$ cat src/rtl/unified_mem_arbiter.sv
// Arbiter sharing one single-ported, fixed-latency memory between instruction fetch
// and data load/store. Each access lasts MEM_LAT cycles and ends with a one-cycle ready pulse.
module unified_mem_arbiter #(
    parameter int ADDR_W  = 32,
    parameter int DATA_W  = 32,
    parameter int MEM_LAT = 2
) (
    input  logic              clk,
    input  logic              rst_n,
    input  logic              if_req,
    input  logic [ADDR_W-1:0] if_addr,
    output logic [DATA_W-1:0] if_rdata,
    output logic              if_ready,
    input  logic              dm_req,
    input  logic              dm_we,
    input  logic [ADDR_W-1:0] dm_addr,
    input  logic [DATA_W-1:0] dm_wdata,
    output logic [DATA_W-1:0] dm_rdata,
    output logic              dm_ready,
    output logic              mem_en,
    output logic              mem_we,
    output logic [ADDR_W-1:0] mem_addr,
    output logic [DATA_W-1:0] mem_wdata,
    input  logic [DATA_W-1:0] mem_rdata,
    output logic              stall_if,
    output logic              stall_mem
);

    typedef enum logic [1:0] {
        IDLE   = 2'd0,
        IF_ACC = 2'd1,
        DM_ACC = 2'd2
    } state_e;

    localparam logic [3:0] CNT_INIT = 4'(MEM_LAT - 1);

    state_e            state_q, state_d;
    logic [3:0]        cnt_q, cnt_d;
    logic              last_dm_q, last_dm_d;
    logic              mem_en_q, mem_en_d;
    logic              mem_we_q, mem_we_d;
    logic [ADDR_W-1:0] mem_addr_q, mem_addr_d;
    logic [DATA_W-1:0] mem_wdata_q, mem_wdata_d;
    logic              if_ready_q, if_ready_d;
    logic              dm_ready_q, dm_ready_d;
    logic [DATA_W-1:0] if_rdata_q, if_rdata_d;
    logic [DATA_W-1:0] dm_rdata_q, dm_rdata_d;

    logic if_elig_s;
    logic dm_elig_s;
    logic grant_if_s;
    logic grant_dm_s;

    // A requester in its ready cycle is already moving on, so its stale req is ignored.
    assign if_elig_s  = if_req & ~if_ready_q;
    assign dm_elig_s  = dm_req & ~dm_ready_q;
    assign grant_if_s = if_elig_s & (~dm_elig_s | last_dm_q);
    assign grant_dm_s = dm_elig_s & ~grant_if_s;

    // Next-state and next-output logic for the access sequencer
    always_comb begin
        state_d     = state_q;
        cnt_d       = cnt_q;
        last_dm_d   = last_dm_q;
        mem_en_d    = mem_en_q;
        mem_we_d    = mem_we_q;
        mem_addr_d  = mem_addr_q;
        mem_wdata_d = mem_wdata_q;
        if_ready_d  = 1'b0;
        dm_ready_d  = 1'b0;
        if_rdata_d  = if_rdata_q;
        dm_rdata_d  = dm_rdata_q;

        case (state_q)
            IDLE: begin
                if (grant_dm_s) begin
                    state_d     = DM_ACC;
                    cnt_d       = CNT_INIT;
                    last_dm_d   = 1'b1;
                    mem_en_d    = 1'b1;
                    mem_we_d    = dm_we;
                    mem_addr_d  = dm_addr;
                    mem_wdata_d = dm_wdata;
                end else if (grant_if_s) begin
                    state_d    = IF_ACC;
                    cnt_d      = CNT_INIT;
                    last_dm_d  = 1'b0;
                    mem_en_d   = 1'b1;
                    mem_we_d   = 1'b0;
                    mem_addr_d = if_addr;
                end else begin
                    state_d = IDLE;
                end
            end
            IF_ACC, DM_ACC: begin
                if (cnt_q == 4'd0) begin
                    state_d  = IDLE;
                    mem_en_d = 1'b0;
                    mem_we_d = 1'b0;
                    if (state_q == IF_ACC) begin
                        if_rdata_d = mem_rdata;
                        if_ready_d = 1'b1;
                    end else begin
                        dm_rdata_d = mem_rdata;
                        dm_ready_d = 1'b1;
                    end
                end else begin
                    cnt_d = cnt_q - 4'd1;
                end
            end
            default: begin
                state_d  = IDLE;
                cnt_d    = 4'd0;
                mem_en_d = 1'b0;
                mem_we_d = 1'b0;
            end
        endcase
    end

    // State and output registers; reset abandons any access in flight
    always_ff @(posedge clk) begin
        if (!rst_n) begin
            state_q     <= IDLE;
            cnt_q       <= 4'd0;
            last_dm_q   <= 1'b0;
            mem_en_q    <= 1'b0;
            mem_we_q    <= 1'b0;
            mem_addr_q  <= '0;
            mem_wdata_q <= '0;
            if_ready_q  <= 1'b0;
            dm_ready_q  <= 1'b0;
            if_rdata_q  <= '0;
            dm_rdata_q  <= '0;
        end else begin
            state_q     <= state_d;
            cnt_q       <= cnt_d;
            last_dm_q   <= last_dm_d;
            mem_en_q    <= mem_en_d;
            mem_we_q    <= mem_we_d;
            mem_addr_q  <= mem_addr_d;
            mem_wdata_q <= mem_wdata_d;
            if_ready_q  <= if_ready_d;
            dm_ready_q  <= dm_ready_d;
            if_rdata_q  <= if_rdata_d;
            dm_rdata_q  <= dm_rdata_d;
        end
    end

    assign mem_en    = mem_en_q;
    assign mem_we    = mem_we_q;
    assign mem_addr  = mem_addr_q;
    assign mem_wdata = mem_wdata_q;
    assign if_ready  = if_ready_q;
    assign dm_ready  = dm_ready_q;
    assign if_rdata  = if_rdata_q;
    assign dm_rdata  = dm_rdata_q;
    assign stall_if  = if_req & ~if_ready_q;
    assign stall_mem = dm_req & ~dm_ready_q;

endmodule

$ cat config.mk
export PLATFORM = ihp-sg13g2
export DESIGN_NAME = unified_mem_arbiter
export DESIGN_NICKNAME = d
export VERILOG_FILES = /design/src/rtl/unified_mem_arbiter.sv
export SDC_FILE = /design/constraint.sdc
export NUM_CORES = 1
export LEC_CHECK = 0
export BUFFER_PORTS_ARGS = -buffer_cell sg13g2_buf_2
export CAP_MARGIN = 20
export CORE_ASPECT_RATIO = 0.7
export CORE_UTILIZATION = 54
export DETAILED_ROUTE_END_ITERATION = 8
export PLACE_DENSITY_LB_ADDON = 0.3
export SLEW_MARGIN = 20
export SYNTH_ARGS = -nofsm -noshare
export SYNTH_HDL_FRONTEND = slang
export SYNTH_SLANG_ARGS = --single-unit
$ cat constraint.sdc
create_clock -name clk -period 2.57 [get_ports clk]
set_clock_uncertainty 0.05 [all_clocks]
set_input_delay 0.514 -clock clk [delete_from_list [all_inputs] [get_ports clk]]
set_output_delay 0.514 -clock clk [all_outputs]
set_load 0.01 [all_outputs]
# After elaboration in Yosys (flattened, before gate mapping)
# Index checks and enable logic that the tools add are counted.
dict set report totals {
  reg_bits 139
  word_cells 58
  out_inout_bits 134
}
dict set report classes {
  n_bitwise 10
  reduce_logical 11
  mux 20
  n_eq_ne 5
  n_addsub 1
}
# operator count
set ops {}
lappend ops {{32-bit 2-to-1 mux} 2}
lappend ops {{4-bit 2-to-1 mux} 3}
lappend ops {{1-bit 2-to-1 mux} 9}
lappend ops {{3-bit AND reduction} 3}
lappend ops {{4-bit one-hot mux with 2 select lines} 1}
lappend ops {{2-bit AND reduction} 4}
lappend ops {{1-bit NOT} 5}
lappend ops {{1-bit bitwise AND} 4}
lappend ops {{4-bit logical NOT} 1}
lappend ops {{2-bit 2-to-1 mux} 2}
lappend ops {{2-bit != test, second input constant} 2}
lappend ops {{1-bit one-hot mux with 2 select lines} 2}
lappend ops {{2-bit one-hot mux with 2 select lines} 1}
lappend ops {{4-bit by 1-bit subtractor with 4-bit output, second input constant} 1}
lappend ops {{3-bit != test, second input constant} 1}
lappend ops {{2-bit by 1-bit equality test with 1-bit output, second input constant} 1}
lappend ops {{2-bit equality test, second input constant} 1}
lappend ops {{2-bit logical NOT} 1}
lappend ops {{2-bit nonzero test} 1}
lappend ops {{2-bit OR reduction} 1}
lappend ops {{1-bit OR} 1}

# Depth between registers and ports, before layout
dict set report logic_depth {
  depth_word 9
  ltp_mapped 8
}

# Least setup slack after synthesis
# Ideal clock, no wire load.
dict set report synth_path {
  path_kind {input to register}
  startpoint {input dm_req}
  endpoint {register mem_wdata_q[17], in the netlist mem_wdata[17]}
  path_buffers 3
  t_arrival_ps 1198
  stages 8
  setup_slack_ps 1196
  cell_sequence {nand2b_1 inv_2 and2_1 buf_2 buf_8 buf_4 nand3_1 a21oi_1}
}
dict set report synth_via {
  elab_chain_cells 7
}
# element line_no
set synth_lines {}
lappend synth_lines {{start: declaration} 14} ;# input logic dm_req,
lappend synth_lines {{1-bit bitwise AND *} --}
lappend synth_lines {{via stall_mem} 26} ;# output logic stall_mem
lappend synth_lines {{1-bit NOT} 57} ;# assign grant_if_s = if_elig_s & (~dm_elig_s | last_dm_q);
lappend synth_lines {{1-bit OR} 57}
lappend synth_lines {{1-bit bitwise AND} 57}
lappend synth_lines {{1-bit NOT} 58} ;# assign grant_dm_s = dm_elig_s & ~grant_if_s;
lappend synth_lines {{1-bit bitwise AND *} 58}
lappend synth_lines {{2-bit AND reduction (no source line) *} --}
lappend synth_lines {{end signal: assignment} 141} ;# mem_wdata_q <= mem_wdata_d;
lappend synth_lines {{end: declaration} 43} ;# logic [DATA_W-1:0] mem_wdata_q, mem_wdata_d;
# The timed path passes the listed nets; every way through them passes the cells marked *.
# A chain may end at the register's enable or synchronous reset.

# Final worst setup path
dict set report layout_path {
  startpoint {register state_q[0]}
  endpoint {register mem_wdata_q[30], in the netlist mem_wdata[30]}
}
dict set report layout_via {
  elab_chain_cells 2
}
# element line_no
set layout_lines {}
lappend layout_lines {{start: declaration} 37} ;# state_e state_q, state_d;
lappend layout_lines {{start signal: assignment} 135} ;# state_q <= state_d;
lappend layout_lines {{2-bit logical NOT} 74} ;# case (state_q)
lappend layout_lines {{2-bit AND reduction (no source line)} --}
# Every way passes these cells.

==> impl_results.md <==
* Outcome: finished with violations
* Failing checks: fanout limit
* Critical Path Source Type: flop
* Drt via density at 5.31
* Area leader, netlist: dfrbpq_1
* Core Area at 0.0204 sq mm
* WP data required at 2.74 ns
* Crit path max fanout at 8
* Total global routing overflow at 0
* Synthesis-stage register bit count at 139
* CP Depth at 7
* WL Metal2 at 15.8 mm
* Final Cycle Share at 67.6%
* I/O Buffers at 266
* Final setup violation count at 0
* Max Cap Viol at 0
* Leakage power at 0.376 uW
* Clock latency on the worst-skew pair at 0.36 ns
* Die Y at 157 um
* Final Util at 80.7%
* Sequential fraction of the synthesis area at 59.1%
* Initial Util at 56.5%
* Synth top area cells: dfrbpq_1 59%, a21oi_1 11%, nand2_1 6.2%, nand3_1 5.3%, mux2_1 5.2%
* Gpl congestion at 0.591
* Number of diodes at 0
* Iteration count of the initial detailed-routing pass at 4
* Via count at 5,938
* Metal3 wire len at 13.3 mm
* Tapcells at 0
* Largest net degree at the start of global routing at 17
* Top Family by Delay on Critical Path: buffers and inverters
* Power per cell area at 405 mW/mm^2
* Worst slack, placed at 0.793 ns
* Ports at 267
* Fin area at 0.0165 sq mm
* Hold Fails Final Rpt at 0
* Clock buffer depth at 3
* Actual slew at the worst max-slew pin at 0.344 ns
* Final Max Slew Viols at 0
* Worst path max stage delay at 0.24 ns
* Num CTS Buffers at 49
* Metal4 WL at 787 um
* Max-fanout violation count at 1
* Peak VDD IR at 0.00522 V
* Synth Area per Inst at 18.0 sq um
* Num rows at 31
* Hold path cells at 2
* F_max at 0.576 GHz
* Post-synth top area share at 59.1%
* Final net count at 1,242
* Post-route ant nets at 0
* Syn Std Cell Area at 0.0115 sq mm
* DP Area at 0.0149 sq mm
* Cts repair resizes at 0
* First-pass GRT wire length at 45.4 mm
* Residual DRC at 0
* Worst slew margin at 86.3%
* Fin crit period at 1.74 ns
* CP most frequent cell: buf_1
* Starting DRT DRC Count at 296
* Clk sinks at 139
* Wire length per cell at 26.7 um
* Register-to-Register Path Depth at 7
* WP buf/inv at 4
* Die Wd at 210 um
* Post-route setup slack at 0.834 ns
* CTS root buf: buf_8
* Vias in the first global route at 6,422
* Layout area overhead at 43.0%
* Critical-path cell list: nor2_1, buf_1, buf_1, buf_1, buf_1, nand3_1, a21oi_1
* Cell count after synthesis at 640
* CTS tree: done
* Initial antenna violation count at 0
* H-Tree Depth at 5
* Post-DP HPWL at 23.0 mm
* Worst EP arrival at 1.91 ns
* Post-CTS Setup Bufs at 0
* Final WL at 29.8 mm
* RSZ-0062 raised after global routing: false
* Setup TNS at 0 ns
* Worst Hold Class: reg2reg
* Endpoint class of the critical path: flop
* Share of cells above drive strength 1 at 28.7%
* Die ar. at 0.0330 sq mm
* Hold_buf cts at 0
* Yosys warnings at 1
* GRT Util Overall at 12.0%
* Crit Path Class: reg2reg
* Clk slew on worst S/H paths at 0.03 ns
* Slowest CP cell: dfrbpq_1
* Synth cell types at 28
-- worst paths after layout --
kind / end / startpoint / slack [ns]
worst max-delay path: mem_wdata[30] / state_q[0] / 0.83
worst min register to register: dm_rdata[21] / dm_rdata[21] / 0.24
worst min-delay path: dm_rdata[21] / dm_rdata[21] / 0.24
worst max register to register: mem_wdata[30] / state_q[0] / 0.83
-- final cells by class --
type / count / area (sq um)
clock buffers: 49 / 1500
clock inverters: 11 / 59.9
fillers: 805 / 3940
inverters: 5 / 29.0
multi-input cells: 436 / 4110
flip-flops and latches: 139 / 6810
tie cells: 139 / 1010
repair buffers: 339 / 2960
-- worst register-to-register path: stages (launching register included) --
cell and delay [ns]:
dfrbpq_1 0.24, nor2_1 0.22, buf_1 0.22, buf_1 0.20, buf_1 0.16, buf_1 0.20
nand3_1 0.18, a21oi_1 0.13
-- power by group --
part / internal, uW / switching (uW)
clock: 1850 / 777
combinational: 317 / 463
sequential: 3190 / 76.6
-- kinds of logic (layout without fill, tap and decap cells) --
kind of cell	after synthesis	after routing	share of synthesized area, %
other	1	139	0.0630
DFF	139	139	59.1
muxes	33	33	5.19
buffers and inverters	64	404	5.19
AOI/OAI and AO/OA	175	175	13.9
and+or+nand+nor	226	226	16.4
xor gates and xnor gates	2	2	0.252
-- cell usage in the layout (no fill, tap or decap) --
cell type,instances
or2_1,1
inv_1,15
tiehi,139
nor4_1,1
a21oi_1,135
nor2b_1,1
and2_1,33
xor2_1,1
nor4_2,1
buf_1,71
inv_2,1
nor3_1,5
buf_2,266
a21oi_2,1
mux2_1,33
dfrbpq_1,139
buf_4,2
o21ai_1,38
buf_16,16
nand3b_1,2
nor3_2,1
buf_8,33
xnor2_1,1
nor2_1,11
nand2b_1,2
and3_1,2
nand3_1,67
a221oi_1,1
nand2_1,99
-- per-stage QoR --
stage | hold slack (ns) | instances | power (uW)
6_report | 0.244 | 1118 | 6680
5_1_grt | 0.246 | 1118 | 6890
4_1_cts | 0.246 | 1118 | 6680
3_5_place_dp | 0.239 | 1058 | 4050
3_3_place_gp | 0.236 | 1058 | 4030
2_1_floorplan | 0.224 | 778 | 3710
-- registers in the layout, summed over array words and instances (netlist names) --
signal,cells
mem_addr,32
last_dm_q,1
dm_rdata,32
if_rdata,32
cnt_q,4
mem_we,1
if_ready,1
mem_wdata,32
mem_en,1
state_q,2
dm_ready,1
-- cells in the mapped netlist --
cell type / number
dfrbpq_1: 139
a21oi_1: 135
nand2_1: 99
nand3_1: 67
o21ai_1: 38
and2_1: 33
mux2_1: 33
buf_1: 31
buf_2: 18
nor2_1: 11
buf_4: 6
nor3_1: 5
buf_8: 4
inv_1: 4
and3_1: 2
nand2b_1: 2
nand3b_1: 2
a21oi_2: 1
a221oi_1: 1
inv_2: 1
nor2b_1: 1
nor3_2: 1
nor4_1: 1
nor4_2: 1
or2_1: 1
tiehi: 1
xnor2_1: 1
xor2_1: 1
-- per-layer routing --
layer   share of wire, %  global-route usage, %
Metal2                53                   30.4
Metal3                45                   19.0
Metal5                 0                      0
Metal4               2.6                  0.181
Note: power is estimated with default switching activity, not from simulation.
